### src/rtl/demux_channel_counter_if.sv
// Bus bundle for demux_channel_counter: demux event input, clear, and channel readout handshake.
interface demux_channel_counter_if #(
    parameter int unsigned CW = 8
) ();
    logic [3:0]    y_in;
    logic          in_valid;
    logic          clr;
    logic          rd_req;
    logic [1:0]    rd_ch;
    logic [CW-1:0] rd_data;
    logic          rd_valid;
    logic          err;

    modport master (
        output y_in, in_valid, clr, rd_req, rd_ch,
        input  rd_data, rd_valid, err
    );

    modport slave (
        input  y_in, in_valid, clr, rd_req, rd_ch,
        output rd_data, rd_valid, err
    );
endinterface

### src/rtl/demux_channel_counter.sv
// Per-channel event counters behind a one-hot 1-to-4 demux, with a snapshot readout FSM.
// Define DEMUX_CNT_SATURATE_EN to make counters saturate at 2^CW-1 instead of wrapping.
module demux_channel_counter #(
    parameter int unsigned CW = 8
) (
    input  logic                    clk,
    input  logic                    rst,
    demux_channel_counter_if.slave  bus
);
    localparam int unsigned NCH = 4;
    localparam int unsigned CHW = 2;

    typedef enum logic [1:0] {
        IDLE    = 2'd0,
        CAPTURE = 2'd1,
        HOLD    = 2'd2
    } rd_state_t;

    logic [CW-1:0]  r_cnt [NCH];
    logic           r_err;
    rd_state_t      r_state;
    logic [CHW-1:0] r_ch;
    logic [CW-1:0]  r_rd_data;
    logic           r_rd_valid;

    logic           w_multi;
    logic           w_onehot;
    logic [NCH-1:0] w_inc;
    logic [CW-1:0]  w_next [NCH];

    // x & (x-1) is non-zero exactly when two or more bits are set
    assign w_multi  = (bus.y_in & (bus.y_in - 4'd1)) != 4'd0;
    assign w_onehot = (bus.y_in != 4'd0) && !w_multi;
    assign w_inc    = (bus.in_valid && w_onehot) ? bus.y_in : 4'd0;

    always_comb begin
        for (int i = 0; i < NCH; i++) begin
            w_next[i] = r_cnt[i] + CW'(1);
`ifdef DEMUX_CNT_SATURATE_EN
            if (r_cnt[i] == {CW{1'b1}}) begin
                w_next[i] = r_cnt[i];
            end
`endif
        end
    end

    // Counters and sticky error; clear wins over any increment in the same cycle
    always_ff @(posedge clk or posedge rst) begin
        if (rst) begin
            for (int i = 0; i < NCH; i++) begin
                r_cnt[i] <= '0;
            end
            r_err <= 1'b0;
        end else if (bus.clr) begin
            for (int i = 0; i < NCH; i++) begin
                r_cnt[i] <= '0;
            end
            r_err <= 1'b0;
        end else begin
            for (int i = 0; i < NCH; i++) begin
                if (w_inc[i]) begin
                    r_cnt[i] <= w_next[i];
                end
            end
            if (bus.in_valid && w_multi) begin
                r_err <= 1'b1;
            end
        end
    end

    // Readout: snapshot is taken from the register value before the CAPTURE edge's increment
    always_ff @(posedge clk or posedge rst) begin
        if (rst) begin
            r_state    <= IDLE;
            r_ch       <= '0;
            r_rd_data  <= '0;
            r_rd_valid <= 1'b0;
        end else begin
            case (r_state)
                IDLE: begin
                    r_rd_valid <= 1'b0;
                    if (bus.rd_req) begin
                        r_ch    <= bus.rd_ch;
                        r_state <= CAPTURE;
                    end
                end
                CAPTURE: begin
                    r_rd_data  <= r_cnt[r_ch];
                    r_rd_valid <= 1'b1;
                    r_state    <= HOLD;
                end
                HOLD: begin
                    if (!bus.rd_req) begin
                        r_rd_valid <= 1'b0;
                        r_state    <= IDLE;
                    end
                end
                default: begin
                    r_rd_valid <= 1'b0;
                    r_state    <= IDLE;
                end
            endcase
        end
    end

    assign bus.rd_data  = r_rd_data;
    assign bus.rd_valid = r_rd_valid;
    assign bus.err      = r_err;
endmodule

### src/flat_wrapper.sv
// flat-port wrapper written by rule: the top's interface ports become plain ports
module demux_channel_counter_flat 
#(
    parameter int unsigned CW = 8
)
  (clk, rst, bus_y_in, bus_in_valid, bus_clr, bus_rd_req, bus_rd_ch, bus_rd_data, bus_rd_valid, bus_err);
  demux_channel_counter_if #(.CW(CW)) bus_i ();
  input  logic clk;
  input  logic rst;
  input wire logic [$bits(bus_i.y_in)-1:0] bus_y_in;
  input wire logic [$bits(bus_i.in_valid)-1:0] bus_in_valid;
  input wire logic [$bits(bus_i.clr)-1:0] bus_clr;
  input wire logic [$bits(bus_i.rd_req)-1:0] bus_rd_req;
  input wire logic [$bits(bus_i.rd_ch)-1:0] bus_rd_ch;
  output wire logic [$bits(bus_i.rd_data)-1:0] bus_rd_data;
  output wire logic [$bits(bus_i.rd_valid)-1:0] bus_rd_valid;
  output wire logic [$bits(bus_i.err)-1:0] bus_err;
  assign bus_i.y_in = bus_y_in;
  assign bus_i.in_valid = bus_in_valid;
  assign bus_i.clr = bus_clr;
  assign bus_i.rd_req = bus_rd_req;
  assign bus_i.rd_ch = bus_rd_ch;
  assign bus_rd_data = bus_i.rd_data;
  assign bus_rd_valid = bus_i.rd_valid;
  assign bus_err = bus_i.err;
  demux_channel_counter #(.CW(CW)) u_core (.clk(clk), .rst(rst), .bus(bus_i));
endmodule
### config.mk
export PLATFORM = asap7
export DESIGN_NAME = demux_channel_counter_flat
export DESIGN_NICKNAME = d
export VERILOG_FILES = /design/src/rtl/demux_channel_counter_if.sv /design/src/rtl/demux_channel_counter.sv /design/src/flat_wrapper.sv
export SDC_FILE = /design/constraint.sdc
export NUM_CORES = 1
export LEC_CHECK = 0
export BUFFER_PORTS_ARGS = -buffer_cell BUFx4_ASAP7_75t_R
export CAP_MARGIN = 25
export CORE_UTILIZATION = 60
export CORNER = TC
export CTS_CLUSTER_DIAMETER = 10
export DETAILED_ROUTE_END_ITERATION = 12
export GPL_TIMING_DRIVEN = 0
export MAX_ROUTING_LAYER = M5
export PLACE_DENSITY = 0.88
export SLEW_MARGIN = 20
export SYNTH_ARGS = -nofsm -noshare
export SYNTH_HDL_FRONTEND = slang
export SYNTH_SLANG_ARGS = --single-unit
### constraint.sdc
# times in ps, capacitances in fF
create_clock -name clk -period 295 [get_ports clk]
set_clock_uncertainty 10 [all_clocks]
set_input_delay 29.5 -clock clk [delete_from_list [all_inputs] [get_ports clk]]
set_output_delay 29.5 -clock clk [all_outputs]
set_load 0.5 [all_outputs]
==> impl_metrics.toml, run 1 <==
[setup_path]
crit_path_end_kind = "flip-flop"
r2r_cells = 4
worstPathMaxFanout = 6
crit_type = "reg2reg"
r2r-start = "u_core.r_cnt[24]$_DFFE_PP0P_"
worstPathCellList = "OR5x1, OR5x1, OAI21x1, AND3x2"
r2r_setup_slack_ps = 6
timing.rr.end = "u_core.r_cnt[30]$_DFFE_PP0P_"
cp.depth = 4
crit_path_top_delay_cell = "DFFASRHQNx1"
cp-endpoint = "u_core.r_cnt[30]$_DFFE_PP0P_"
startpoint = "u_core.r_cnt[24]$_DFFE_PP0P_"
path_common_cell = "OR5x1"
start_kind = "flip-flop"
worstPathRequired_ps = 322
crit_family = "simple AND/OR/NAND/NOR gates"
crit_buf_inv = 0
critPathArrivalTime_ps = 316
max_stage_delay_ps = 77

[routing]
via_per_inst = 6.46
first_iter_violations = 58
drt-m2-wl_um = 241
finalWirelength_um = 635
detail_route.wl_per_cell_um = 1.64
drt_first_pass_iters = 3
num_vias = 2506
drcViolationCount = 0
wl_m4_um = 50
antenna_left = 0
wl_m3_um = 335

[timing]
setup_viol = 0
hold_viol = 0
maxSlewViolCount = 0
relSlewSlack_pct = 65.4
max_slew.worst_pin.slew_ps = 111
fmax_mhz = 3460
period_minus_slack_ps = 289
tns_ps = 0
rsz0062_at_grt = "no"
finalCritPeriodShare_pct = 97.9

[floorplanning]
die_area_um2 = 95.7
initial_core_util_pct = 62.3
pin_count = 21
core_area_um2 = 58.4
placement_rows = 28
fp.dieW_um = 9.78
die_y_um = 9.78

[run]
cap_viol_max_count = 0

[synthesis]
syn_area_per_cell_um2 = 0.143
ys_seq_area_share_pct = 48.0
synth_cell_types = 20
syn_inst = 254
yosys_warnings = 1
syn_area_um2 = 36.4
ys_seq_elements = 46

[layout]
fillers = 273
seq_area_um2 = 17.4
final_cell_mix = "46 x DFFASRHQNx1, 46 x TIEHIx1, 35 x INVx1, 21 x AND2x2"
diodes = 0
stdcell_count = 388
drive_above_1_share_pct = 32.5
layout.nets = 343
area_growth_pct = 18.9
multiInputGateArea_um2 = 16.7
fin_util_pct = 74.1

[clock_network]
root_buffer = "BUFx2"
path_clk_slew_ps = 38
cts_sinks = 46
numCtsBuffers = 5
clock_path_buffers = 2
cts_tree = "built"
htreeDepth = 2
cts_resized = 0
clk_latency_ps = 54

[placed_design]
routabilityCongestion = 0.594
port_buffers = 20
dp_cells = 376
dpl.hpwl_um = 494

[global_route]
grt_pass1_wl_um = 1080
grt_usage_pct = 11.2
grt_max_degree = 25
grt_overflow_total = 0
first_global_vias = 2273

[power_and_ir_drop]
vdd_ir_drop_max_uv = 3120
power_density_nw_per_um2 = 11100
leakagePower_nw = 30.0
power_uw = 481

[status]
status = "finished clean"

[min_path]
min_path_type = "in2async"
power by group:
| group | total, mW | leakage [nW] | switching [mW] | internal [mW] |
|---|---|---|---|---|
| clock | 0.0770 | 0.477 | 0.0529 | 0.0240 |
| combinational | 0.218 | 22.6 | 0.101 | 0.117 |
| sequential | 0.186 | 6.96 | 0.0233 | 0.163 |
metal layers:
metal  share of wire (%)  GRT usage (%)  vias up
M1                     -              -      959
M2                    38           20.3     1390
M3                    53           17.8      150
M4                   7.9           1.93        7
M5                   1.1           1.66        0
M6                     0              -        0
M7                     0              -        -
per-stage QoR:
stage                     instance area [um2]  hold slack (ps)  setup slack (ps)
after floorplan                          38.3             30.2              11.8
after detailed placement                 42.3             48.4             -4.89
final                                    43.2             2.76              6.25
after CTS                                43.2             5.36              8.14
after global placement                   42.0             48.0             0.808
after global routing                     43.2             1.73              1.84
tightest hold or removal path, stage by stage:
cell	delay, ps
BUFx2	15
BUFx4	24
INVx2	40
state kept, by name, indices dropped and copies added, names as in the netlist:
signal / cells
u_core.r_cnt: 32
u_core.bus.rd_data: 8
u_core.r_ch: 2
u_core.r_state: 2
u_core.bus.err: 1
u_core.bus.rd_valid: 1
layout make-up:
type / count / share of cell area (%)
sequential: 46 / 40.3
inverter: 36 / 3.67
tap: 56 / 3.78
buffer: 9 / 1.52
tie: 46 / 4.65
timing repair buffer: 26 / 6.37
multi-input combinational: 162 / 38.5
clock buffer: 7 / 1.18
synth_stat cells:
master | number | area share, %
AND2x2 | 21 | 5.1
AND3x1 | 16 | 3.8
AND3x2 | 1 | 0.28
AO21x1 | 9 | 2.2
AOI21x1 | 11 | 3.5
BUFx2 | 9 | 1.8
DFFASRHQNx1 | 46 | 48
INVx1 | 36 | 4.3
MAJx2 | 1 | 0.36
NAND2x1 | 20 | 4.8
OA211x2 | 17 | 5.5
OA21x2 | 3 | 0.84
OAI21x1 | 14 | 4.5
OR2x2 | 10 | 2.4
OR3x1 | 13 | 3.1
OR4x1 | 9 | 2.5
OR5x1 | 5 | 1.6
TIEHIx1 | 1 | 0.12
XNOR2x2 | 2 | 0.88
XOR2x2 | 10 | 4.4
kinds of logic after synthesis:
| logic type | count (synthesis) | synth area share [%] |
|---|---|---|
| flip-flops | 46 | 48.0 |
| adder cells (fa/ha/maj) | 1 | 0.361 |
| AND/OR/NAND/NOR | 95 | 23.7 |
| buffers and inverters | 45 | 6.13 |
| other | 1 | 0.120 |
| XOR/XNOR | 12 | 5.29 |
| AO/OA/AOI/OAI | 54 | 16.5 |
what timing repair did:
action | 4_1_cts | 5_1_grt
setup buffers | 2 | 0
endpoints found under the hold margin | 24 | 0
setup endpoints to repair | 1 | 0
hold buffers | 3 | 0
worst min-delay path by stage:
stage	startpoint	to	slack, ps	cells past startpoint
6_report	rst	u_core.bus.rd_valid$_DFFE_PP0P_	3	3
2_1_floorplan	bus_rd_ch[1]	u_core.r_ch[1]$_DFFE_PP0P_	30	1
4_1_cts	rst	u_core.bus.rd_valid$_DFFE_PP0P_	5	3
3_5_place_dp	u_core.bus.rd_data[6]$_DFFE_PP0P_	u_core.bus.rd_data[6]$_DFFE_PP0P_	48	1
5_1_grt	bus_rd_ch[1]	u_core.r_ch[1]$_DFFE_PP0P_	2	3
3_3_place_gp	u_core.bus.rd_data[3]$_DFFE_PP0P_	u_core.bus.rd_data[3]$_DFFE_PP0P_	48	1
Power figures use the tool's default switching activity.
==> run 2: changes to the inputs <==
--- a/config.mk
+++ b/config.mk
@@ -7,13 +7,14 @@
 export LEC_CHECK = 0
 export BUFFER_PORTS_ARGS = -buffer_cell BUFx4_ASAP7_75t_R
 export CAP_MARGIN = 25
-export CORE_UTILIZATION = 60
+export CORE_UTILIZATION = 54
 export CORNER = TC
 export CTS_CLUSTER_DIAMETER = 10
 export DETAILED_ROUTE_END_ITERATION = 12
 export GPL_TIMING_DRIVEN = 0
 export MAX_ROUTING_LAYER = M5
-export PLACE_DENSITY = 0.88
+export PLACE_DENSITY = 0.84
+export REMOVE_ABC_BUFFERS = 1
 export SLEW_MARGIN = 20
 export SYNTH_ARGS = -nofsm -noshare
 export SYNTH_HDL_FRONTEND = slang
==> constraint.sdc (replaced) <==
# times in ps, capacitances in fF
create_clock -name clk -period 253 [get_ports clk]
set_clock_uncertainty 10 [all_clocks]
set_input_delay 25.3 -clock clk [delete_from_list [all_inputs] [get_ports clk]]
set_output_delay 25.3 -clock clk [all_outputs]
set_load 0.5 [all_outputs]
==> run 2 against run 1 <==
Compared with the run above: total power grew 21%; largest cell class unchanged; core utilization shrank 6.2 points; combinational power grew 14%; sequential power grew 21%; global-route usage shrank 1.1 points; wire length shrank 3.5%; non-clock buffer count grew 11; flip-flop and latch count is the same; worst hold slack lost 0.55 ps; clock power grew 39%; via count grew 1.2%; fmax shrank 0.34%; the run now ends with setup timing unresolved.
==> impl_metrics.toml, run 2 (synthesized netlist as in run 1, its figures left out) <==
[status]
status = "finished with violations"
violations = "setup timing"

[clock_network]
clk_latency_ps = 57
cts_resized = 0
cts_tree = "built"
root_buffer = "BUFx2"
clock_path_buffers = 2
path_clk_slew_ps = 43
cts_sinks = 46
numCtsBuffers = 5
htreeDepth = 2

[floorplanning]
placement_rows = 30
core_area_um2 = 66.0
die_area_um2 = 104
pin_count = 21
initial_core_util_pct = 55.1
die_y_um = 10.2
fp.dieW_um = 10.2

[layout]
finalInstanceArea_um2 = 44.8
area_growth_pct = 23.2
diodes = 0
layout.nets = 354
regMostFlops = "u_core.r_cnt"
final_cell_mix = "46 x DFFASRHQNx1, 46 x TIEHIx1, 35 x INVx1, 21 x AND2x2"
fillers = 359
multiInputGateArea_um2 = 16.7
largest_register_ffs = 32
drive_above_1_share_pct = 34.9
fin_util_pct = 67.8
seq_area_um2 = 17.4

[timing]
setup_slack_ps = -36.7
rsz0062_at_grt = "yes"
max_slew.worst_pin.slew_ps = 111
fmax_mhz = 3450
setup_viol = 8
hold_viol = 0
period_minus_slack_ps = 290
finalCritPeriodShare_pct = 115
relSlewSlack_pct = 65.4
maxSlewViolCount = 0

[run]
cap_viol_max_count = 0

[global_route]
grt_usage_pct = 10.1
grt_pass1_wl_um = 1030
grt_max_degree = 35
grt_overflow_total = 0
first_global_vias = 2359

[setup_path]
worstPathMaxFanout = 3
worstPathRequired_ps = 285
critPathArrivalTime_ps = 321
start_kind = "flip-flop"
crit_path_end_kind = "flip-flop"
crit_type = "reg2reg"

[placed_design]
port_buffers = 20
dpl.hpwl_um = 433
placed_area_um2 = 41.7
routabilityCongestion = 0.564

[min_path]
min_path_type = "in2reg"

[routing]
antenna_left = 0
num_vias = 2535
drcViolationCount = 0
drt_first_pass_iters = 3
detail_route.wl_per_cell_um = 1.52
finalWirelength_um = 613
via_per_inst = 6.27
first_iter_violations = 40

[power_and_ir_drop]
leakagePower_nw = 33.2
power_density_nw_per_um2 = 13000
vdd_ir_drop_max_uv = 4040
run 2: path summary, 6_finish.rpt:
kind	startpoint	to	slack [ps]	cells after the start
worst max-delay path	u_core.r_cnt[1]$_DFFE_PP0P_	u_core.r_cnt[7]$_DFFE_PP0P_	-37	5
worst min-delay path	bus_rd_ch[0]	u_core.r_ch[0]$_DFFE_PP0P_	2	3
worst max register to register	u_core.r_cnt[1]$_DFFE_PP0P_	u_core.r_cnt[7]$_DFFE_PP0P_	-37	5
worst min register to register	u_core.bus.rd_data[7]$_DFFE_PP0P_	u_core.bus.rd_data[7]$_DFFE_PP0P_	44	1
max in group asynchronous	rst	u_core.r_cnt[19]$_DFFE_PP0P_	143	5
min in group asynchronous	rst	u_core.bus.rd_valid$_DFFE_PP0P_	15	4
run 2: stage by stage:
step	setup slack, ps	hold slack, ps	std cells	power [mW]	TNS [ps]
global route	-39.7	0.160	404	0.604	-188
CTS	-39.8	0.900	397	0.580	-191
detailed placement	-75.6	48.6	371	0.468	-949
finish	-36.7	2.22	404	0.581	-151
floorplan	-41.9	26.0	290	0.399	-405
global placement	-70.4	48.1	370	0.461	-871
run 2: critical path, stage by stage, from the launching register on:
cell and delay [ps]:
DFFASRHQNx1 74, OR4x1 41, OR3x1 38, OR5x1 55, XOR2x2 37, AND2x2 19
run 2: routing by layer:
layer,vias up,global-route usage (%),wire (um)
M3,139,15.8,312
M5,0,2.34,15
M1,982,-,-
M2,1401,17.7,225
M6,0,-,0
M4,13,2.04,60
M7,-,-,0
run 2: timing repair:
action	in CTS	in global routing
endpoints found under the hold margin	25	3
setup buffers	13	3
setup endpoints to repair	21	11
hold buffers	5	2
pin swaps	8	4
run 2: cell type report:
class                           count  area share (%)
Clock buffer                        6            1.20
Timing Repair Buffer               46            10.4
Tap cell                           60            3.90
Clock inverter                      2           0.325
Inverter                           36            3.55
Tie cell                           46            4.49
Sequential cell                    46            38.9
Multi-Input combinational cell    162            37.2
run 2: power breakdown:
| part | switching, mW | leakage, nW | internal [mW] |
|---|---|---|---|
| logic | 0.109 | 25.5 | 0.140 |
| registers | 0.0354 | 6.96 | 0.190 |
| clock network | 0.0700 | 0.733 | 0.0367 |
| total | 0.214 | 33.2 | 0.367 |
==> run 3: changes to the inputs <==
--- a/config.mk
+++ b/config.mk
@@ -5,15 +5,16 @@
 export SDC_FILE = /design/constraint.sdc
 export NUM_CORES = 1
 export LEC_CHECK = 0
+export ABC_CLOCK_PERIOD_IN_PS = 327
 export BUFFER_PORTS_ARGS = -buffer_cell BUFx4_ASAP7_75t_R
 export CAP_MARGIN = 25
-export CORE_UTILIZATION = 54
+export CORE_UTILIZATION = 60
 export CORNER = TC
 export CTS_CLUSTER_DIAMETER = 10
 export DETAILED_ROUTE_END_ITERATION = 12
 export GPL_TIMING_DRIVEN = 0
 export MAX_ROUTING_LAYER = M5
-export PLACE_DENSITY = 0.84
+export PLACE_DENSITY = 0.88
 export REMOVE_ABC_BUFFERS = 1
 export SLEW_MARGIN = 20
 export SYNTH_ARGS = -nofsm -noshare
==> constraint.sdc (replaced) <==
# times in ps, capacitances in fF
create_clock -name clk -period 327 [get_ports clk]
set_clock_uncertainty 10 [all_clocks]
set_input_delay 32.7 -clock clk [delete_from_list [all_inputs] [get_ports clk]]
set_output_delay 32.7 -clock clk [all_outputs]
set_load 0.5 [all_outputs]
==> run 3 against run 2 <==
Compared with the run above: the flow now finishes without violations; worst setup slack better by 60 ps; sequential share of layout area rose by 1.6 points; via count fell by 6.3%; combinational power down 27%; die area fell by 8.1%; clock power down 14%; register-to-register slack improved by 60 ps; global-route usage up 0.17 points; largest cell class unchanged; largest power group unchanged; highest routed layer unchanged.
==> impl_metrics.toml, run 3 (synthesized netlist as in run 1, its figures left out) <==
[status]
status = "finished clean"

[placed_design]
dp_cells = 368
place_ws_ps = -0.790
port_buffers = 20
routabilityCongestion = 0.569
dpl.hpwl_um = 429
placed_area_um2 = 41.8

[setup_path]
worstPathRequired_ps = 356
critPathArrivalTime_ps = 332
start_kind = "flip-flop"
crit_type = "reg2reg"
timing.rr.end = "u_core.r_cnt[7]$_DFFE_PP0P_"
crit_path_end_kind = "flip-flop"
worstPathMaxFanout = 5
r2r_setup_slack_ps = 23
startpoint = "u_core.r_cnt[0]$_DFFE_PP0P_"
r2r-start = "u_core.r_cnt[0]$_DFFE_PP0P_"
cp-endpoint = "u_core.r_cnt[7]$_DFFE_PP0P_"
r2r_cells = 5

[layout]
largest_register_ffs = 32
layout.nets = 335
final_cell_mix = "46 x DFFASRHQNx1, 46 x TIEHIx1, 35 x INVx1, 21 x AND2x2"
diodes = 0
fin_util_pct = 73.7
fillers = 297
stdcell_count = 380
area_growth_pct = 18.3
drive_above_1_share_pct = 30.9
finalInstanceArea_um2 = 43.0
regMostFlops = "u_core.r_cnt"

[routing]
drt_first_pass_iters = 4
num_vias = 2376
detail_route.wl_per_cell_um = 1.53
drcViolationCount = 0
via_per_inst = 6.25
first_iter_violations = 73
antenna_left = 0
finalWirelength_um = 582

[power_and_ir_drop]
internal_power_uw = 292
p_comb_share_pct = 39.9
power_uw = 453
switching_share_pct = 35.4
power_frac_seq_pct = 39.8
leakagePower_nw = 29.7
clkPwrFrac_pct = 20.3
power_density_nw_per_um2 = 10500
vdd_ir_drop_max_uv = 2720
power.switching_uw = 161

[min_path]
min_path_type = "in2reg"
hold_depth = 3

[clock_network]
cts_sinks = 46
clk_latency_ps = 56
htreeDepth = 2
numCtsBuffers = 5
cts_resized = 0
path_clk_slew_ps = 40
cts_tree = "built"
clock_path_buffers = 2
root_buffer = "BUFx2"

[timing]
rsz0062_at_grt = "no"
whs_ps = 8.08
max_slew.worst_pin.slew_ps = 239
maxSlewViolCount = 0
period_minus_slack_ps = 304
fmax_mhz = 3290
tns_ps = 0
setup_slack_ps = 23.3
relSlewSlack_pct = 25.2
setup_viol = 0
finalCritPeriodShare_pct = 92.9
hold_viol = 0

[global_route]
grt_overflow_total = 0
first_global_vias = 2218
grt_usage_pct = 10.3
grt_max_degree = 35
grt_pass1_wl_um = 994

[floorplanning]
placement_rows = 28
die_area_um2 = 95.7
core_area_um2 = 58.4
die_y_um = 9.78
fp.dieW_um = 9.78
initial_core_util_pct = 62.3
pin_count = 21

[run]
cap_viol_max_count = 0
## run 3: layout make-up
| cell class | instances | area (um2) | share of cell area (%) |
|---|---|---|---|
| Inverter | 36 | 1.59 | 3.69 |
| Timing Repair Buffer | 27 | 2.92 | 6.78 |
| Tap cell | 56 | 1.63 | 3.80 |
| Clock buffer | 7 | 0.773 | 1.80 |
| Sequential cell | 46 | 17.4 | 40.5 |
| Multi-Input combinational cell | 162 | 16.7 | 38.7 |
| Tie cell | 46 | 2.01 | 4.68 |
## run 3: how the worst min path moves through the flow
stage / slack (ps) / start / endpoint
finish: 8 / bus_rd_ch[1] / u_core.r_ch[1]$_DFFE_PP0P_
global route: 4 / bus_rd_ch[1] / u_core.r_ch[1]$_DFFE_PP0P_
CTS: 6 / bus_rd_ch[1] / u_core.r_ch[1]$_DFFE_PP0P_
detailed placement: 44 / rst / u_core.bus.rd_valid$_DFFE_PP0P_
global placement: 48 / u_core.bus.rd_data[6]$_DFFE_PP0P_ / u_core.bus.rd_data[6]$_DFFE_PP0P_
floorplan: 33 / bus_rd_ch[1] / u_core.r_ch[1]$_DFFE_PP0P_
## run 3: metal layers
layer	wire (um)	GRT usage (%)
M2	226	18.4
M3	292	15.9
M4	44	1.72
M5	17	2.58
M6	0	-
M7	0	-
## run 3: critical path, stage by stage (launching register included)
cell         delay [ps]
DFFASRHQNx1          81
OR4x1                41
OR3x1                42
OR5x1                57
XOR2x2               37
AND2x2               19
## run 3: power by group through the flow
stage | Sequential, mW | Combinational, mW | Clock, mW
4_1_cts | 0.180 | 0.181 | 0.0927
5_1_grt | 0.183 | 0.190 | 0.0966
3_5_place_dp | 0.191 | 0.171 | 0
3_3_place_gp | 0.190 | 0.167 | 0
2_1_floorplan | 0.184 | 0.124 | 0
6_report | 0.180 | 0.181 | 0.0922
## run 3: timing repair
item                                    CTS  global route
endpoints found under the setup margin    6             0
setup buffers                             1             0
hold buffers                              4             0
endpoints found under the hold margin    12             0
